The PDK used here is ASAP7 with modified .lib files: the timing, capacitance and power values were changed, while the .lef, .gds and wire RC files are unchanged. All results below are for the modified .lib, and differ from what the original PDK gives.

<file path="config.mk">
export PLATFORM = asap7
export DESIGN_NAME = fifo_drain_uart_tx_flat
export DESIGN_NICKNAME = d
export VERILOG_FILES = /design/src/rtl/fifo_tx_pkg.sv /design/src/rtl/fifo_drain_uart_tx_if.sv /design/src/rtl/fifo_tx_baud_gen.sv /design/src/rtl/fifo_drain_uart_tx.sv /design/src/flat_wrapper.sv
export SDC_FILE = /design/constraint.sdc
export NUM_CORES = 1
export LEC_CHECK = 0
export BUFFER_PORTS_ARGS = -buffer_cell BUFx4_ASAP7_75t_R
export CORE_MARGIN = 1
export CORE_UTILIZATION = 50
export CORNER = TC
export CTS_CLUSTER_DIAMETER = 8
export DETAILED_ROUTE_END_ITERATION = 6
export PLACE_DENSITY = 0.86
export SKIP_LAST_GASP = 1
export SYNTH_ARGS = -nofsm -noshare
export SYNTH_HDL_FRONTEND = slang
export SYNTH_SLANG_ARGS = --single-unit
export TC_NLDM_LIB_FILES = /design/modified/asap7sc7p5t_AO_RVT_TT_nldm_211120.lib /design/modified/asap7sc7p5t_INVBUF_RVT_TT_nldm_220122.lib /design/modified/asap7sc7p5t_OA_RVT_TT_nldm_211120.lib /design/modified/asap7sc7p5t_SIMPLE_RVT_TT_nldm_211120.lib /design/modified/asap7sc7p5t_SEQ_RVT_TT_nldm_220123.lib
</file>
<file path="constraint.sdc">
# times in ps, capacitances in fF
create_clock -name clk -period 213 [get_ports clk]
set_input_delay 42.6 -clock clk [delete_from_list [all_inputs] [get_ports clk]]
set_output_delay 42.6 -clock clk [all_outputs]
set_load 1 [all_outputs]
</file>
<file path="src/rtl/fifo_tx_pkg.sv">
// Shared types and constants for the FIFO drain UART transmitter.
// Holds the frame state encoding and the baud counter width.
package fifo_tx_pkg;

  localparam int DEFAULT_DATA_W = 4;
  localparam int CNT_W          = $clog2(256);

  typedef enum logic [2:0] {
    IDLE,
    POP,
    LOAD,
    START,
    DATA,
    PARITY,
    STOP
  } state_e;

  // True while the serial line carries frame bits, i.e. the baud counter must run.
  function automatic logic line_active(input state_e s);
    return (s == START) || (s == DATA) || (s == PARITY) || (s == STOP);
  endfunction

endpackage

</file>
<file path="src/rtl/fifo_drain_uart_tx_if.sv">
// FIFO read-port bundle between the drain engine (master) and the FIFO (slave).
interface fifo_drain_uart_tx_if
  import fifo_tx_pkg::*;
#(
  parameter int DATA_W = DEFAULT_DATA_W
);

  logic              fifo_empty;
  logic [DATA_W-1:0] fifo_rd_data;
  logic              fifo_rd_en;

  modport master (
    input  fifo_empty,
    input  fifo_rd_data,
    output fifo_rd_en
  );

  modport slave (
    output fifo_empty,
    output fifo_rd_data,
    input  fifo_rd_en
  );

endinterface

</file>
<file path="src/rtl/fifo_tx_baud_gen.sv">
// Bit-period counter: held at zero by restart, wraps and flags bit_end
// on the last clock of each serial bit.
module fifo_tx_baud_gen
  import fifo_tx_pkg::*;
#(
  parameter int CLKS_PER_BIT = 4
) (
  input  logic clk,
  input  logic rst_n,
  input  logic restart,
  output logic bit_end
);

  localparam logic [CNT_W-1:0] LAST_CNT = CNT_W'(CLKS_PER_BIT - 1);

  logic [CNT_W-1:0] cnt_q, cnt_d;

  assign bit_end = (cnt_q == LAST_CNT);

  // NOTE: every variable assigned in always_comb gets a default first, so no path can infer a latch.
  always_comb begin
    cnt_d = cnt_q;
    if (restart || bit_end) begin
      cnt_d = '0;
    end else begin
      cnt_d = cnt_q + 1'b1;
    end
  end

  // NOTE: reset is synchronous here, so it is tested inside the clocked block rather than in the sensitivity list.
  always_ff @(posedge clk) begin
    if (!rst_n) begin
      cnt_q <= '0;
    end else begin
      cnt_q <= cnt_d;
    end
  end

endmodule

</file>
<file path="src/rtl/fifo_drain_uart_tx.sv">
// Drain engine: pops one FIFO word whenever enabled and non-empty, and sends it
// as start, LSB-first data, optional even parity and stop bits on tx.
module fifo_drain_uart_tx
  import fifo_tx_pkg::*;
#(
  parameter int DATA_W       = DEFAULT_DATA_W,
  parameter int CLKS_PER_BIT = 4,
  parameter int PARITY_EN    = 1
) (
  input  logic                         clk,
  input  logic                         rst_n,
  input  logic                         ena,
  fifo_drain_uart_tx_if.master         fifo_if,
  output logic                         tx,
  output logic                         busy,
  output logic                         frame_done
);

  localparam int               IDX_W    = (DATA_W > 1) ? $clog2(DATA_W) : 1;
  localparam logic [IDX_W-1:0] LAST_IDX = IDX_W'(DATA_W - 1);

  state_e            state_q, state_d;
  logic [DATA_W-1:0] shift_q, shift_d;
  logic              parity_q, parity_d;
  logic [IDX_W-1:0]  bit_idx_q, bit_idx_d;

  logic bit_end;
  logic baud_restart;
  logic rd_en;

  fifo_tx_baud_gen #(
    .CLKS_PER_BIT (CLKS_PER_BIT)
  ) u_baud (
    .clk     (clk),
    .rst_n   (rst_n),
    .restart (baud_restart),
    .bit_end (bit_end)
  );

  assign baud_restart      = !line_active(state_q);
  assign fifo_if.fifo_rd_en = rd_en;

  // NOTE: state registers use non-blocking assignments so every flop samples pre-edge values.
  always_ff @(posedge clk) begin
    if (!rst_n) begin
      state_q <= IDLE;
    end else begin
      state_q <= state_d;
    end
  end

  always_comb begin
    state_d = state_q;
    unique case (state_q)
      IDLE:    if (ena && !fifo_if.fifo_empty) state_d = POP;
      POP:     state_d = LOAD;
      LOAD:    state_d = START;
      START:   if (bit_end) state_d = DATA;
      DATA: begin
        if (bit_end && (bit_idx_q == LAST_IDX)) begin
          state_d = (PARITY_EN != 0) ? PARITY : STOP;
        end
      end
      PARITY:  if (bit_end) state_d = STOP;
      STOP:    if (bit_end) state_d = IDLE;
      default: state_d = IDLE;
    endcase
  end

  always_comb begin
    tx         = 1'b1;
    busy       = 1'b1;
    rd_en      = 1'b0;
    frame_done = 1'b0;
    unique case (state_q)
      IDLE:    busy = 1'b0;
      POP:     rd_en = 1'b1;
      LOAD:    tx = 1'b1;
      START:   tx = 1'b0;
      DATA:    tx = shift_q[0];
      PARITY:  tx = parity_q;
      STOP:    frame_done = bit_end;
      default: busy = 1'b0;
    endcase
  end

  // Read data is only trusted in LOAD, one cycle after the pop strobe.
  always_comb begin
    shift_d   = shift_q;
    parity_d  = parity_q;
    bit_idx_d = bit_idx_q;
    if (state_q == LOAD) begin
      shift_d   = fifo_if.fifo_rd_data;
      parity_d  = ^fifo_if.fifo_rd_data;
      bit_idx_d = '0;
    end else if ((state_q == DATA) && bit_end) begin
      shift_d   = shift_q >> 1;
      bit_idx_d = (bit_idx_q == LAST_IDX) ? '0 : bit_idx_q + 1'b1;
    end
  end

  always_ff @(posedge clk) begin
    if (!rst_n) begin
      shift_q   <= '0;
      parity_q  <= 1'b0;
      bit_idx_q <= '0;
    end else begin
      shift_q   <= shift_d;
      parity_q  <= parity_d;
      bit_idx_q <= bit_idx_d;
    end
  end

endmodule

</file>
<file path="src/flat_wrapper.sv">
// flat-port wrapper written by rule: the top's interface ports become plain ports
module fifo_drain_uart_tx_flat import fifo_tx_pkg::*;
#(
  parameter int DATA_W       = DEFAULT_DATA_W,
  parameter int CLKS_PER_BIT = 4,
  parameter int PARITY_EN    = 1
)
  (clk, rst_n, ena, tx, busy, frame_done, fifo_if_fifo_empty, fifo_if_fifo_rd_data, fifo_if_fifo_rd_en);
  fifo_drain_uart_tx_if #(.DATA_W(DATA_W)) fifo_if_i ();
  input  logic clk;
  input  logic rst_n;
  input  logic ena;
  output logic tx;
  output logic busy;
  output logic frame_done;
  input wire logic [$bits(fifo_if_i.fifo_empty)-1:0] fifo_if_fifo_empty;
  input wire logic [$bits(fifo_if_i.fifo_rd_data)-1:0] fifo_if_fifo_rd_data;
  output wire logic [$bits(fifo_if_i.fifo_rd_en)-1:0] fifo_if_fifo_rd_en;
  assign fifo_if_i.fifo_empty = fifo_if_fifo_empty;
  assign fifo_if_i.fifo_rd_data = fifo_if_fifo_rd_data;
  assign fifo_if_fifo_rd_en = fifo_if_i.fifo_rd_en;
  fifo_drain_uart_tx #(.DATA_W(DATA_W), .CLKS_PER_BIT(CLKS_PER_BIT), .PARITY_EN(PARITY_EN)) u_core (.clk(clk), .rst_n(rst_n), .ena(ena), .fifo_if(fifo_if_i), .tx(tx), .busy(busy), .frame_done(frame_done));
endmodule
</file>
<file path="asap7_excerpts/config.mk">
# From asap7/config.mk (excerpt)
# A value set with ?= is a default, which the design's own settings replace.
export DONT_USE_CELLS          = *x1p*_ASAP7* *xp*_ASAP7*
export DONT_USE_CELLS          += SDF* ICG*
export PLACE_DENSITY ?= 0.60
export MIN_ROUTING_LAYER       ?= M2
export MIN_CLK_ROUTING_LAYER   ?= M4
export MAX_ROUTING_LAYER       ?= M7
</file>
<file path="asap7_excerpts/tech.lef">
# From asap7/lef/asap7_tech_1x_201209.lef (excerpt)
LAYER M2
  TYPE ROUTING ;
  DIRECTION HORIZONTAL ;
  WIDTH 0.018 ;
  PITCH 0.045 0.036 ;
END M2
LAYER M3
  TYPE ROUTING ;
  DIRECTION VERTICAL ;
  PITCH 0.036 ;
  WIDTH 0.018 ;
END M3
LAYER M4
  TYPE ROUTING ;
  DIRECTION HORIZONTAL ;
  PITCH 0.048 ;
  WIDTH 0.024 ;
END M4
LAYER M5
  TYPE ROUTING ;
  DIRECTION VERTICAL ;
  PITCH 0.048 ;
  WIDTH 0.024 ;
END M5
LAYER M6
  TYPE ROUTING ;
  DIRECTION HORIZONTAL ;
  PITCH 0.064 ;
  WIDTH 0.032 ;
END M6
LAYER M7
  TYPE ROUTING ;
  DIRECTION VERTICAL ;
  PITCH 0.064 ;
  WIDTH 0.032 ;
  TYPE ROUTING ;
  DIRECTION VERTICAL ;
END M7
# From asap7/lef/asap7sc7p5t_28_R_1x_220121a.lef (excerpt)
SITE asap7sc7p5t
  CLASS CORE ;
  SIZE 0.054 BY 0.270 ;
END asap7sc7p5t
</file>
<file path="asap7_excerpts/setRC.tcl">
# From asap7/setRC.tcl (excerpt)
# Resistance in kohm and capacitance in fF, per um of wire. Final timing uses extracted values instead.
set_layer_rc -layer M2 -resistance 4.62311E-02 -capacitance 1.84542E-01
set_layer_rc -layer M3 -resistance 3.63251E-02 -capacitance 1.53955E-01
set_layer_rc -layer M4 -resistance 2.03083E-02 -capacitance 1.89434E-01
set_layer_rc -layer M5 -resistance 1.93005E-02 -capacitance 1.71593E-01
set_layer_rc -layer M6 -resistance 1.18619E-02 -capacitance 1.76146E-01
set_layer_rc -layer M7 -resistance 1.25311E-02 -capacitance 1.47030E-01
set_wire_rc -signal -resistance 3.23151E-02 -capacitance 1.73323E-01
set_wire_rc -clock -resistance 5.13971E-02 -capacitance 1.44549E-01
</file>
<file path="asap7_excerpts/modified/cells.lib">
/* modified .lib: these are not the original PDK's values */
/* An excerpt, not the whole library; the values are the modified ones that the flow read. It holds,
   for a selection of cell families, the type with the most instances after synthesis of run 1. Some
   cells of the worst setup path after layout of run 1 are included. Delay tables are given for some
   arcs of that path, cut to the rows and columns near its slews and loads. Of an arc's conditions,
   only those that set its delay on the path are kept. Further tables are examples, with their first
   few index points only. Units and nominal conditions, the same in each file, are given once.
   Everything else is left out. */
/* /design/modified/asap7sc7p5t_AO_RVT_TT_nldm_211120.lib (modified) */
library (asap7sc7p5t_AO_RVT_TT_nldm_211120) {
  delay_model : table_lookup;
  capacitive_load_unit (1,ff);
  leakage_power_unit : "1pW";
  time_unit : "1ps";
  voltage_unit : "1V";
  nom_voltage : 0.7;
  lu_table_template (delay_template_7x7_x1) {
    variable_1 : input_net_transition;
    variable_2 : total_output_net_capacitance;
  }
  cell (AO21x1_ASAP7_75t_R) {
    area : 0.08748;
    leakage_power () {
      value : 83.7198;
    }
    pin (Y) {
      direction : output;
      function : "(A1 * A2) + (B)";
      timing () {
        related_pin : "B";
        timing_sense : positive_unate;
        timing_type : combinational;
        when : "(!A1 * A2)";
        cell_fall (delay_template_7x7_x1) {
          index_1 ("5, 10");
          index_2 ("0.72, 1.44");
          values ( \
            "21.4343, 24.577", \
            "22.7202, 25.8632" \
          );
        }
      }
    }
    pin (A1) {
      direction : input;
      capacitance : 0.489302;
    }
    pin (A2) {
      direction : input;
      capacitance : 0.501618;
    }
    pin (B) {
      direction : input;
      capacitance : 0.502249;
    }
  }
}
/* /design/modified/asap7sc7p5t_INVBUF_RVT_TT_nldm_220122.lib (modified) */
library (asap7sc7p5t_INVBUF_RVT_TT_nldm_211120) {
  lu_table_template (delay_template_7x7_x1) {
    variable_1 : input_net_transition;
    variable_2 : total_output_net_capacitance;
  }
  cell (BUFx3_ASAP7_75t_R) {
    area : 0.08748;
    leakage_power () {
      value : 218.961;
    }
    pin (Y) {
      direction : output;
      function : "A";
    }
    pin (A) {
      direction : input;
      capacitance : 0.572927;
    }
  }
  cell (BUFx4f_ASAP7_75t_R) {
    area : 0.11664;
    pin (Y) {
      direction : output;
      function : "A";
      timing () {
        related_pin : "A";
        timing_sense : positive_unate;
        timing_type : combinational;
        cell_rise (delay_template_7x7_x1) {
          index_1 ("10, 20");
          index_2 ("2.88, 5.76, 11.52");
          values ( \
            "14.8753, 17.6027, 22.5626", \
            "17.5862, 20.2806, 25.2108" \
          );
        }
      }
    }
    pin (A) {
      direction : input;
      capacitance : 0.913813;
    }
  }
  cell (BUFx6f_ASAP7_75t_R) {
    area : 0.1458;
    pin (Y) {
      direction : output;
      function : "A";
      timing () {
        related_pin : "A";
        timing_sense : positive_unate;
        timing_type : combinational;
        cell_fall (delay_template_7x7_x1) {
          index_1 ("20, 40");
          index_2 ("5.76, 11.52");
          values ( \
            "19.2527, 22.3423", \
            "24.2739, 27.4708" \
          );
        }
      }
    }
    pin (A) {
      direction : input;
      capacitance : 1.09461;
    }
  }
  cell (INVx1_ASAP7_75t_R) {
    area : 0.04374;
    leakage_power () {
      value : 46.5545;
    }
    pin (Y) {
      direction : output;
      function : "!A";
      timing () {
        related_pin : "A";
        timing_sense : negative_unate;
        timing_type : combinational;
        cell_rise (delay_template_7x7_x1) {
          index_1 ("5, 10, 20");
          index_2 ("0.72, 1.44, 2.88");
          values ( \
            "7.87415, 11.219, 17.7561", \
            "9.91727, 13.2421, 19.7367", \
            "13.2162, 17.4062, 24.1276" \
          );
        }
      }
    }
    pin (A) {
      direction : input;
      capacitance : 0.557935;
    }
  }
}
/* /design/modified/asap7sc7p5t_OA_RVT_TT_nldm_211120.lib (modified) */
library (asap7sc7p5t_OA_RVT_TT_nldm_211120) {
  lu_table_template (delay_template_7x7_x1) {
    variable_1 : input_net_transition;
    variable_2 : total_output_net_capacitance;
  }
  cell (OA31x2_ASAP7_75t_R) {
    area : 0.2187;
    leakage_power () {
      value : 202.589;
    }
    pin (Y) {
      direction : output;
      function : "(A1 * B1) + (A2 * B1) + (A3 * B1)";
      timing () {
        related_pin : "A1";
        timing_sense : positive_unate;
        timing_type : combinational;
        cell_rise (delay_template_7x7_x1) {
          index_1 ("5, 10");
          index_2 ("1.44, 2.88, 5.76");
          values ( \
            "26.6058, 30.4596, 36.9342", \
            "27.9775, 31.824, 38.3117" \
          );
        }
      }
    }
    pin (A1) {
      direction : input;
      capacitance : 1.03165;
    }
    pin (A2) {
      direction : input;
      capacitance : 1.03699;
    }
    pin (A3) {
      direction : input;
      capacitance : 1.24446;
    }
    pin (B1) {
      direction : input;
      capacitance : 0.587106;
    }
  }
}
/* /design/modified/asap7sc7p5t_SIMPLE_RVT_TT_nldm_211120.lib (modified) */
library (asap7sc7p5t_SIMPLE_RVT_TT_nldm_211120) {
  lu_table_template (delay_template_7x7_x1) {
    variable_1 : input_net_transition;
    variable_2 : total_output_net_capacitance;
  }
  power_lut_template (power_template_7x7_x1) {
    variable_1 : input_transition_time;
    variable_2 : total_output_net_capacitance;
  }
  cell (AND2x4_ASAP7_75t_R) {
    area : 0.1458;
    pin (Y) {
      direction : output;
      function : "(A * B)";
      timing () {
        related_pin : "B";
        timing_sense : positive_unate;
        timing_type : combinational;
        cell_fall (delay_template_7x7_x1) {
          index_1 ("10, 20, 40");
          index_2 ("2.88, 5.76");
          values ( \
            "14.3662, 16.5733", \
            "16.9814, 19.1838", \
            "21.5357, 23.7837" \
          );
        }
      }
    }
    pin (A) {
      direction : input;
      capacitance : 0.940994;
    }
    pin (B) {
      direction : input;
      capacitance : 0.907504;
    }
  }
  cell (AND3x1_ASAP7_75t_R) {
    area : 0.08748;
    leakage_power () {
      value : 99.7524;
    }
    pin (Y) {
      direction : output;
      function : "(A * B * C)";
      internal_power () {
        related_pin : "C";
        rise_power (power_template_7x7_x1) {
          index_1 ("5, 10");
          index_2 ("0.72, 1.44");
          values ( \
            "0.129802, 0.135464", \
            "0.125534, 0.130937" \
          );
        }
      }
    }
    pin (A) {
      direction : input;
      capacitance : 0.542575;
    }
    pin (B) {
      direction : input;
      capacitance : 0.508774;
    }
    pin (C) {
      direction : input;
      capacitance : 0.508107;
    }
  }
  cell (NAND2x1_ASAP7_75t_R) {
    area : 0.08748;
    leakage_power () {
      value : 55.6537;
    }
    pin (Y) {
      direction : output;
      function : "(!A) + (!B)";
      timing () {
        related_pin : "A";
        timing_sense : negative_unate;
        timing_type : combinational;
        cell_rise (delay_template_7x7_x1) {
          index_1 ("5, 10");
          index_2 ("0.72, 1.44");
          values ( \
            "12.1412, 15.6093", \
            "14.1482, 17.7302" \
          );
        }
      }
      internal_power () {
        related_pin : "B";
        rise_power (power_template_7x7_x1) {
          index_1 ("5, 10");
          index_2 ("0.72, 1.44, 2.88");
          values ( \
            "0.292781, 0.304428, 0.313861", \
            "0.281263, 0.290388, 0.300943" \
          );
        }
      }
    }
    pin (A) {
      direction : input;
      capacitance : 0.970379;
    }
    pin (B) {
      direction : input;
      capacitance : 0.970524;
    }
  }
  cell (NOR2x1_ASAP7_75t_R) {
    area : 0.08748;
    leakage_power () {
      value : 100.117;
    }
    pin (Y) {
      direction : output;
      function : "(!A * !B)";
      timing () {
        related_pin : "A";
        timing_sense : negative_unate;
        timing_type : combinational;
        cell_rise (delay_template_7x7_x1) {
          index_1 ("5, 10");
          index_2 ("0.72, 1.44");
          values ( \
            "6.45732, 8.40936", \
            "7.50346, 9.4709" \
          );
        }
      }
    }
    pin (A) {
      direction : input;
      capacitance : 1.06144;
    }
    pin (B) {
      direction : input;
      capacitance : 1.07821;
    }
  }
  cell (OR3x1_ASAP7_75t_R) {
    area : 0.08748;
    leakage_power () {
      value : 70.1384;
    }
    pin (Y) {
      direction : output;
      function : "(A) + (B) + (C)";
      timing () {
        related_pin : "A";
        timing_sense : positive_unate;
        timing_type : combinational;
        cell_rise (delay_template_7x7_x1) {
          index_1 ("5, 10");
          index_2 ("0.72, 1.44");
          values ( \
            "12.7725, 15.7104", \
            "14.3812, 17.3135" \
          );
        }
      }
    }
    pin (A) {
      direction : input;
      capacitance : 0.65066;
    }
    pin (B) {
      direction : input;
      capacitance : 0.608368;
    }
    pin (C) {
      direction : input;
      capacitance : 0.608683;
    }
  }
  cell (XOR2x2_ASAP7_75t_R) {
    area : 0.16038;
    leakage_power () {
      value : 217.758;
    }
    pin (Y) {
      direction : output;
      function : "(A * !B) + (!A * B)";
      timing () {
        related_pin : "A";
        timing_sense : positive_unate;
        timing_type : combinational;
        when : "!B";
        cell_rise (delay_template_7x7_x1) {
          index_1 ("5, 10");
          index_2 ("1.44, 2.88, 5.76");
          values ( \
            "15.9022, 18.5991, 23.2212", \
            "16.7349, 19.43, 24.052" \
          );
        }
      }
    }
    pin (A) {
      direction : input;
      capacitance : 0.782711;
    }
    pin (B) {
      direction : input;
      capacitance : 0.826226;
    }
  }
}
/* /design/modified/asap7sc7p5t_SEQ_RVT_TT_nldm_220123.lib (modified) */
library (asap7sc7p5t_SEQ_RVT_TT_nldm_220123) {
  lu_table_template (delay_template_7x7) {
    variable_1 : input_net_transition;
    variable_2 : total_output_net_capacitance;
  }
  power_lut_template (passive_power_template_7x1) {
    variable_1 : input_transition_time;
  }
  cell (DFFHQNx1_ASAP7_75t_R) {
    area : 0.2916;
    leakage_power () {
      value : 266.495;
    }
    pin (QN) {
      direction : output;
      function : "IQN";
      timing () {
        related_pin : "CLK";
        timing_sense : non_unate;
        timing_type : rising_edge;
        cell_fall (delay_template_7x7) {
          index_1 ("20, 40");
          index_2 ("0.72, 1.44");
          values ( \
            "54.9433, 60.6469", \
            "61.0883, 66.7831" \
          );
        }
      }
    }
    pin (CLK) {
      direction : input;
      capacitance : 0.493725;
      internal_power () {
        when : "(!D * !QN)";
        fall_power (passive_power_template_7x1) {
          index_1 ("5, 10, 20");
          values ( \
            "0.671389, 0.667374, 0.660472" \
          );
        }
      }
    }
    pin (D) {
      direction : input;
      capacitance : 0.581175;
    }
    ff (IQN,IQNN) {
      clocked_on : "CLK";
      next_state : "!D";
    }
  }
}
</file>
The following results are with the modified .lib, not the original.
Cells and area after synthesis of run 1, for the excerpt's cell types

Cells by type:

| cell type        | count | total area (um2) |
|---|---|---|
| DFFHQNx1         | 18    | 5.249 |
| AND3x1           | 14    | 1.225 |
| NAND2x1          | 10    | 0.875 |
| OR3x1            | 8     | 0.700 |
| INVx1            | 8     | 0.350 |
| NOR2x1           | 6     | 0.525 |
| AO21x1           | 5     | 0.437 |
| BUFx3            | 4     | 0.350 |
| XOR2x2           | 3     | 0.481 |
| BUFx4f           | 3     | 0.350 |
| OA31x2           | 2     | 0.437 |
| BUFx6f           | 1     | 0.146 |
| other types (17) | 39    | 4.272 |
| total            | 121   | 15.396 |

Slew, load and delay along the final worst setup path of run 1

Loads are pin plus wire capacitance. Wire resistance can move a delay away from a plain table lookup.

Path kind: flip-flop to output port
Launch clock arrival: 37.0 ps

Arcs:

| cell type | arc     | edge in and out | input wire delay (ps) | input slew (ps) | load (fF) | cell delay (ps) | output arrival (ps) |
|---|---|---|---|---|---|---|---|
| DFFHQNx1  | CLK->QN | rise->fall      | 0.0                   | 27.3            | 1.16      | 60.7            | 97.7 |
| BUFx6f    | A->Y    | fall->fall      | 0.1                   | 24.4            | 6.33      | 20.2            | 118.0 |
| AND2x4    | B->Y    | fall->fall      | 1.0                   | 11.1            | 0.63      | 12.9            | 131.9 |
| AO21x1    | B->Y    | fall->fall      | 0.0                   | 5.1             | 0.99      | 22.6            | 154.5 |
| AOI22x1   | B1->Y   | fall->rise      | 0.1                   | 12.5            | 0.94      | 15.9            | 170.5 |
| BUFx4f    | A->Y    | rise->rise      | 0.0                   | 19.1            | 1.11      | 15.7            | 186.3 |

Arrival: 186.3 ps
Data required time: 170.4 ps
Path slack: -15.9 ps

The following results are with the modified .lib, not the original.
==> results of run 1 <==
-- worst max-delay path: cells and delay by family (launching register included) --
| family | cells | cell delay [ps] |
|---|---|---|
| AOI/OAI and AO/OA | 2 | 39 |
| DFF | 1 | 61 |
| and+or+nand+nor | 1 | 13 |
| buffers and inverters | 2 | 36 |
-- through the flow --
stage               hold slack, ps  total power [mW]  instances  util, %  worst slack, ps
finish                       26.23            0.2449        194    68.58           -15.94
global route                 24.94            0.2495        194    68.58           -22.74
CTS                          26.54            0.2418        191    66.13           -14.61
detailed placement           71.36            0.1714        176    60.64            4.368
global placement             71.24            0.1710        176    60.64            7.656
floorplan                    59.69            0.1593        121        -            1.615
-- layer usage --
layer | vias up | track usage [%]
M1 | 480 | -
M5 | 0 | 2.056
M3 | 72 | 13.68
M4 | 15 | 1.797
M6 | 0 | 0
M7 | - | 0
M2 | 607 | 12.84
-- timing repair --
item | 4_1_cts | 5_1_grt
cloned | 0 | 0
endpoints found under the hold margin | 0 | 0
setup buffers | 12 | 3
gates resized for setup | 10 | 8
pin swaps | 3 | 7
endpoints found under the setup margin | 4 | 14
-- cells by family (layout without fill, tap and decap cells) --
kind of cell    count (synthesis)  in the layout
flops                          18             18
buf+inv                        18             51
xor+xnor                        5              5
simple gates                   61             61
compound gates                 19             19
-- where the power goes --
group          internal, mW  switching, mW  leakage (nW)
logic                0.0372         0.0164          17.6
clock network        0.0362         0.0324         0.365
registers             0.121        0.00150          4.59
total                 0.195         0.0503          22.6
-- layout by cell type, fill, tap and decap left out, types with 3 or more instances in the layout --
cell type	netlist	final
OR3x1	8	8
NAND2x1	10	9
AO32x1	4	4
AO21x1	5	5
AND2x2	11	10
INVx1	8	6
BUFx6f	1	6
OR2x2	3	3
DFFHQNx1	18	18
BUFx4	0	8
BUFx4f	3	4
BUFx2	2	3
NOR2x1	6	6
BUFx3	4	22
AND3x1	14	13
XOR2x2	3	3
-- layout make-up --
cell class	instances	area, um^2
well taps	40	1.166
inverters	8	0.3937
clock buffers	4	0.3353
repair buffers	39	3.966
flip-flops and latches	18	5.249
fillers	159	9.346
multi-input cells	85	9.287
-- flip-flops by register name (all words and copies together) (netlist names) --
signal / cells
u_core.u_baud.cnt_q: 8
u_core.shift_q: 4
u_core.parity_q: 1
u_core.state_q: 3
u_core.bit_idx_q: 2
-- path summary, 6_finish.rpt --
path                     startpoint                      to  slack (ps)  cells after the start
max               u_core.state_q[0]                      tx         -16                      5
max reg2reg  u_core.u_baud.cnt_q[2]  u_core.u_baud.cnt_q[7]         -10                      5
min                           rst_n       u_core.state_q[1]          26                      2
min reg2reg  u_core.u_baud.cnt_q[7]  u_core.u_baud.cnt_q[7]          74                      2
==> flow_metrics.tcl, run 1 <==
set metrics [dict create \
    status "finished, violations left" \
    violations "setup timing" \
    min_period_ps 228.9 \
    synth.most_common_cell "DFFHQNx1" \
    synth_seq_area_share_pct 34.09 \
    gp_congestion 0.4873 \
    cts_htree_levels 1 \
    cp.required_ps 170 \
    overflow 0 \
    start_util_pct 51.76 \
    via_count 1174 \
    crit_slowest_cell "DFFHQNx1" \
    skew_ps 3.249 \
    synth_xor_area_share_pct 5.208 \
    cp.arrival_ps 186 \
    setup_violations 4 \
    synth_cell_type_count 29 \
    die_w_um 7.549 \
    io_buffer_count 11 \
    n_antenna_cell 0 \
    synthSimpleGateAreaFrac_pct 36.46 \
    syn_avg_cell_area_um2 0.1272 \
    yosysWarnings 1 \
    synth_common_cells "18 x DFFHQNx1, 14 x AND3x1, 11 x AND2x2" \
    synth.area.top_cells "DFFHQNx1 34%, AND3x1 8.0%, AND2x2 6.3%, NAND2x1 5.7%, OR3x1 4.5%" \
    drtIter0Drc 37 \
    path_max_fanout 6 \
    ctsRootBufferMaster "BUFx2" \
    fmax_mhz 4368 \
    cp-end-kind "output pin" \
    first_pass_iters 2 \
    clk_pin_slew_ps 27 \
    worst_slew_pin_slew_ps 44.71 \
    wl_per_cell_um 1.526 \
    ys_ff_latch 18 \
    synth_top_cell_by_area "DFFHQNx1" \
    syn_area_um2 15.40 \
    rsz0062_at_grt "yes" \
    grt_pass1_wl_um 463 \
    wl_um 296 \
    wl_m2_um 100 \
    syn_inst 121 \
    slowest_delay_ps 61 \
    crit_chain "BUFx6f > AND2x4 > AO21x1 > AOI22x1 > BUFx4f" \
    crit_path_start_kind "register" \
    hold_violations 0 \
    syn-num-nets 129 \
    p_leak_nw 22.60 \
    synth_top_area_share_pct 34.09 \
    cts-hold-fix-buffers 0 \
    clk_latency_ps 37 \
    place_area_um2 18.04 \
    highest_layer "M5" \
    pin_count 12 \
    rows 20 \
    critical_path_class "reg2out" \
    finalMaxSlewViolations 0 \
    min_path_type "in2reg" \
    final.setup.tns_ps -52.18 \
    wl_m4_um 22 \
    cts_buffers 3 \
    dr_wl_m3_um 165 \
    maxCapViolCount 0 \
    grt_pass1_vias 1096 \
    drc_errors 0 \
    area_growth_pct 32.49 \
    fin_crit_sh_pct 107.5 \
    clockBufferDepth 2 \
    drt.antenna.violating_nets 0 \
    drive_gt1_share_pct 50.00 \
    cts_tree "built" \
    routed_via_density 6.052 \
    die_h_um 7.549 \
    synth_comb_area_leader "simple AND/OR/NAND/NOR gates" \
    p_per_area_nw_per_um2 12010 \
    max-slew-margin-rel_pct 86.03 \
    dpl.hpwl_um 199.4 \
    fin_area_um2 20.40 \
    synth-main-ff-cell "DFFHQNx1" \
    vdd_drop_max_mv 7.722 \
    core-area_um2 29.74 \
    grt_max_degree 11 \
    timing.final.ws_setup_ps -15.94 \
    nets 163 \
    die_area_um2 56.99 \
    grt.total_usage_pct 6.290 \
    synthArstFlopShare_pct 0 \
    yosys.area_share.adder_pct 0 \
    synth_compound_area_share_pct 15.53 \
    cts_sinks 18 \
]
Note: power is estimated with default switching activity, not from simulation.
==> inputs of run 2 (changes only) <==
- CELL_PAD_IN_SITES_DETAIL_PLACEMENT: unset -> 1
- CELL_PAD_IN_SITES_GLOBAL_PLACEMENT: unset -> 1
- CORE_UTILIZATION: 50 -> 41
- PLACE_DENSITY: 0.86 -> 0.88
The following results are with the modified .lib, not the original.
==> flow_metrics.tcl, run 2 (synthesis gave the netlist of run 1 again) <==
set metrics [dict create \
    crit_path_start_kind "register" \
    nets 165 \
    hold_violations 0 \
    cts-hold-fix-buffers 0 \
    crit_chain "BUFx6f > AND2x4 > AO21x1 > AOI22x1 > BUFx4f" \
    utilization_pct 56.15 \
    r2r_start "u_core.u_baud.cnt_q[4]" \
    cp-end-kind "output pin" \
    holdWs_ps 28.21 \
    drt.antenna.violating_nets 0 \
    clk_pin_slew_ps 26 \
    multiInputGateArea_um2 9.040 \
    largest_reg_flops 8 \
    fin_cells 200 \
    hold_end "u_core.state_q[1]" \
    top_regs "u_core.u_baud.cnt_q x8, u_core.shift_q x4, u_core.state_q x3" \
    layout_commonest_cell "BUFx3" \
    wl_um 316 \
    via_count 1156 \
    die_h_um 8.128 \
    min_period_ps 231.8 \
    area_growth_pct 32.20 \
    start_util_pct 42.48 \
    min_path_type "in2reg" \
    crit_slowest_cell "DFFHQNx1" \
    fin_crit_sh_pct 108.8 \
    ctsRootBufferMaster "BUFx2" \
    dpl.hpwl_um 224.2 \
    clockBufferDepth 2 \
    cts_tree "built" \
    grt_pass1_vias 1141 \
    r2r_slack_ps -8 \
    slowest_delay_ps 60 \
    placedCellCount 179 \
    dr_wl_m3_um 170 \
    max-slew-margin-rel_pct 83.71 \
    design_power_total_uw 242.1 \
    die_w_um 8.128 \
    status "finished, violations left" \
    skew_ps 3.115 \
    core-area_um2 36.25 \
    rsz0062_at_grt "yes" \
    grt_pass1_wl_um 515 \
    wl_m2_um 117 \
    timing.final.ws_setup_ps -18.80 \
    timing.rr.end "u_core.u_baud.cnt_q[7]" \
    overflow 0 \
    wl_m4_um 20 \
    critical_path_class "reg2out" \
    die_area_um2 66.06 \
    num-fill-cells 269 \
    n_antenna_cell 0 \
    rows 22 \
    seq_area_um2 5.249 \
    regMostFlops "u_core.u_baud.cnt_q" \
    vdd_drop_max_mv 3.075 \
    maxCapViolCount 0 \
    drive_gt1_share_pct 49.36 \
    path_delay_family "flip-flops" \
    routed_via_density 5.780 \
    finalMaxSlewViolations 0 \
    drtIter0Drc 15 \
    setup_violations 7 \
    first_pass_iters 4 \
    violations "setup timing" \
    ff2ff_path_depth 5 \
    path_buf_inv 2 \
    path_max_fanout 6 \
    p_per_area_nw_per_um2 11900 \
    pin_count 12 \
    grt.total_usage_pct 6.256 \
    p_leak_nw 22.61 \
    worstHoldStart "rst_n" \
    clk_latency_ps 37 \
    fmax_mhz 4314 \
    final.setup.tns_ps -65.10 \
    cts_buffers 3 \
    gp_congestion 0.4932 \
    cp.arrival_ps 189 \
    io_buffer_count 11 \
    cts_htree_levels 1 \
    drc_errors 0 \
    worst_slew_pin_slew_ps 52.13 \
    wl_per_cell_um 1.580 \
    most-common-layout-cells "26 x BUFx3, 18 x DFFHQNx1, 13 x AND3x1, 10 x NAND2x1, 10 x AND2x2" \
    cts_sinks 18 \
    grt_max_degree 11 \
    cp.required_ps 170 \
    hold_depth 2 \
]
## run 2: cell count changes in the layout (fill, tap and decap cells not counted)
cell	previous run	this run
BUFx4f	4	3
BUFx3	22	26
NAND2x1	9	10
OR2x4	0	1
NAND3x1	0	1
NAND3x2	1	0
NAND2x2	1	0
OR2x6	2	1
BUFx6f	6	5
## run 2: worst max path at each step
stage / start / slack, ps / cells past startpoint / end
4_1_cts: u_core.state_q[0] / -17 / 5 / tx
2_1_floorplan: u_core.u_baud.cnt_q[1] / 2 / 4 / u_core.u_baud.cnt_q[6]
6_report: u_core.state_q[0] / -19 / 5 / tx
5_1_grt: u_core.state_q[0] / -24 / 5 / tx
3_5_place_dp: u_core.u_baud.cnt_q[1] / 2 / 4 / u_core.u_baud.cnt_q[7]
3_3_place_gp: u_core.u_baud.cnt_q[4] / 8 / 4 / frame_done
## run 2: repair_timing
action,in CTS,in global routing
gates resized for setup,9,3
pin swaps,2,2
setup buffers,12,5
endpoints found under the setup margin,4,11
## run 2: worst register-to-register path: stages, from the launching register on
cell and delay, ps:
DFFHQNx1 63, BUFx3 20, OR5x1 57, OR3x1 36, XOR2x2 24, AND2x2 13
## run 2: cell type report
class | count | share of cell area, %
clock buffers | 4 | 1.648
inverters | 8 | 1.934
multi-input cells | 85 | 44.41
flip-flops and latches | 18 | 25.79
well taps | 44 | 6.304
repair buffers | 41 | 19.91
## run 2: power breakdown
part / switching, mW / total, mW / internal [mW]
logic: 0.0159 / 0.0511 / 0.0352
clock network: 0.0321 / 0.0683 / 0.0362
registers: 0.00142 / 0.123 / 0.121
## run 2: routing by layer
metal	share of wire [%]	global-route usage, %	vias to the layer above
M7	0	0	-
M6	0	0	0
M5	2.5	1.966	0
M4	6.3	1.998	11
M3	54	13.86	41
M2	37	12.31	619
M1	-	-	485
## run 2: metrics by stage
step	cell area [um^2]	worst slack (ps)
6_report	20.35	-18.80
5_1_grt	20.35	-24.12
4_1_cts	19.83	-17.48
3_5_place_dp	18.12	2.472
3_3_place_gp	18.12	8.023
2_1_floorplan	15.40	1.615
==> inputs of run 3 (changes only) <==
- SYNTH_HIERARCHICAL: unset -> 1
- SYNTH_MINIMUM_KEEP_SIZE: unset -> 0
- TNS_END_PERCENT: unset -> 50
The following results are with the modified .lib, not the original.
==> flow_metrics.tcl, run 3 <==
set metrics [dict create \
    status "finished, violations left" \
    violations "setup timing" \
    timing.final.ws_setup_ps -49.02 \
    rows 21 \
    wl_um 391 \
    cp.required_ps 248 \
    pin_count 12 \
    cts-hold-fix-buffers 0 \
    n_antenna_cell 0 \
    placedCellCount 181 \
    synth-main-ff-cell "DFFHQNx1" \
    min_period_ps 262.0 \
    fin_cells 203 \
    drive_gt1_share_pct 52.17 \
    cp.arrival_ps 297 \
    die_w_um 7.957 \
    drc_errors 0 \
    path_max_fanout 3 \
    crit_chain "AND4x2 > NAND3x2 > INVx2 > INVx2 > OR4x1 > AO32x1 > OR2x2 > OA211x2" \
    syn_area_um2 14.55 \
    cts_sinks 18 \
    ctsRootBufferMaster "BUFx2" \
    synth_compound_area_share_pct 17.84 \
    rsz0062_at_grt "yes" \
    crit_slowest_cell "DFFHQNx1" \
    die_h_um 7.957 \
    finalMaxSlewViolations 0 \
    hold_violations 0 \
    synth_top_cell_by_area "DFFHQNx1" \
    layout_commonest_cell "BUFx3" \
    area_growth_pct 42.08 \
    most-common-layout-cells "34 x BUFx3, 18 x DFFHQNx1, 12 x INVx1, 10 x AND3x1, 8 x BUFx4" \
    slowest_delay_ps 63 \
    crit_path_start_kind "register" \
    skew_ps 3.293 \
    cpMostUsedCell "INVx2" \
    setup_violations 15 \
    synth_common_cells "18 x DFFHQNx1, 15 x INVx1, 11 x AND3x1" \
    synth_seq_area_share_pct 36.07 \
    io_buffer_count 11 \
    largest_reg_flops 8 \
    regMostFlops "u_core/u_baud/cnt_q" \
    wl_per_cell_um 1.926 \
    hold_depth 2 \
    fmax_mhz 3816 \
    start_util_pct 43.60 \
    yosys.area_share.adder_pct 0 \
    cts_buffers 3 \
    grt_max_degree 13 \
    min_path_type "in2reg" \
    syn_avg_cell_area_um2 0.1288 \
    syn_inst 113 \
    synthArstFlopShare_pct 0 \
    nets 171 \
    synth_comb_area_leader "simple AND/OR/NAND/NOR gates" \
    ff2ff_path_depth 8 \
    vdd_drop_max_mv 17.09 \
    syn-num-nets 121 \
    gp_congestion 0.4814 \
    routed_via_density 6.325 \
    worst_slew_pin_slew_ps 39.29 \
    top_regs "u_core/u_baud/cnt_q x8, u_core/shift_q x4, u_core/state_q x3" \
    num-fill-cells 260 \
    max-slew-margin-rel_pct 87.72 \
    grt.total_usage_pct 7.324 \
    drtIter0Drc 24 \
    p_leak_nw 23.15 \
    grt_pass1_vias 1222 \
    critical_path_class "reg2reg" \
    synth_top_area_share_pct 36.07 \
    synth.most_common_cell "DFFHQNx1" \
    grt_pass1_wl_um 551 \
    via_count 1284 \
    drt.antenna.violating_nets 0 \
    core-area_um2 33.37 \
    clockBufferDepth 2 \
    ys_ff_latch 18 \
    first_pass_iters 2 \
    synthSimpleGateAreaFrac_pct 28.86 \
    synth_xor_area_share_pct 8.818 \
    die_area_um2 63.31 \
    overflow 0 \
    clk_pin_slew_ps 26 \
    fin_crit_sh_pct 123.0 \
    yosysWarnings 34 \
    holdWs_ps 25.69 \
    cts_htree_levels 1 \
    synth_cell_type_count 28 \
    clk_latency_ps 37 \
    dpl.hpwl_um 231.5 \
    p_per_area_nw_per_um2 23380 \
    synth.area.top_cells "DFFHQNx1 36%, AND3x1 6.6%, XNOR2x2 5.5%, INVx1 4.5%, AND2x2 4.2%" \
    cp-end-kind "register" \
    maxCapViolCount 0 \
    dp_slack_ps -41.16 \
    cts_tree "built" \
]
## run 3: cell count changes in the layout (fill, tap and decap cells not counted), sizes merged, moves of 4 or more
| cell | delta |
|---|---|
| INV | +8 |
| AND2 | -4 |
| BUF | +6 |
| AND4 | +5 |
| NAND2 | -5 |
| AOI21 | +4 |
## run 3: final cells by class
class	instances	area, um^2	area share [%]
timing repair buffer	48	4.607	22.28
clock buffer	3	0.2187	1.058
tap	42	1.225	5.924
inverter	16	0.8602	4.161
multi-input combinational	76	8.515	41.18
sequential	18	5.249	25.39
## run 3: through the flow
stage	TNS (ps)	power, mW	area (um^2)	util, %
floorplan	-215.6	0.3179	14.73	-
global placement	-69.92	0.3776	18.40	55.13
detailed placement	-104.9	0.3837	18.40	55.13
CTS	-264.1	0.4705	19.71	59.07
global route	-416.6	0.4956	20.67	61.95
finish	-341.1	0.4834	20.67	61.95
## run 3: report_power, final
part	switching (mW)	internal [mW]
Clock	0.0307	0.0231
Sequential	0.00949	0.148
Combinational	0.0896	0.182
Total	0.130	0.354
## run 3: final timing paths
kind,start,to,slack (ps)
setup / recovery,u_core/u_baud/cnt_q[6],u_core/state_q[1],-49
hold / removal,rst_n,u_core/bit_idx_q[0],26
setup reg to reg,u_core/u_baud/cnt_q[6],u_core/state_q[1],-49
hold reg to reg,u_core/shift_q[2],u_core/shift_q[2],58
## run 3: kinds of logic after synthesis
family                    Yosys count
and+or+nand+nor                    45
AOI/OAI and AO/OA                  23
buffers and inverters              19
DFF                                18
xor gates and xnor gates            8
## run 3: worst max-delay path: cells and delay by family, from the launching register on
family | cells | cell delay (ps)
simple gates | 4 | 102
compound gates | 2 | 68
flops | 1 | 63
buf+inv | 2 | 25
## run 3: routing by layer
metal | global-route usage, % | routed length (um) | vias up
M2 | 14.82 | 146 | 719
M1 | - | - | 489
M6 | 0 | 0 | 0
M3 | 16.12 | 206 | 64
M5 | 2.337 | 10 | 0
M7 | 0 | 0 | -
M4 | 2.117 | 27 | 12
## run 3: what timing repair did
item	4_1_cts	5_1_grt
pin swaps	9	5
setup endpoints to repair	11	14
hold endpoints to repair	0	0
setup buffers	10	9
resized for setup	8	3
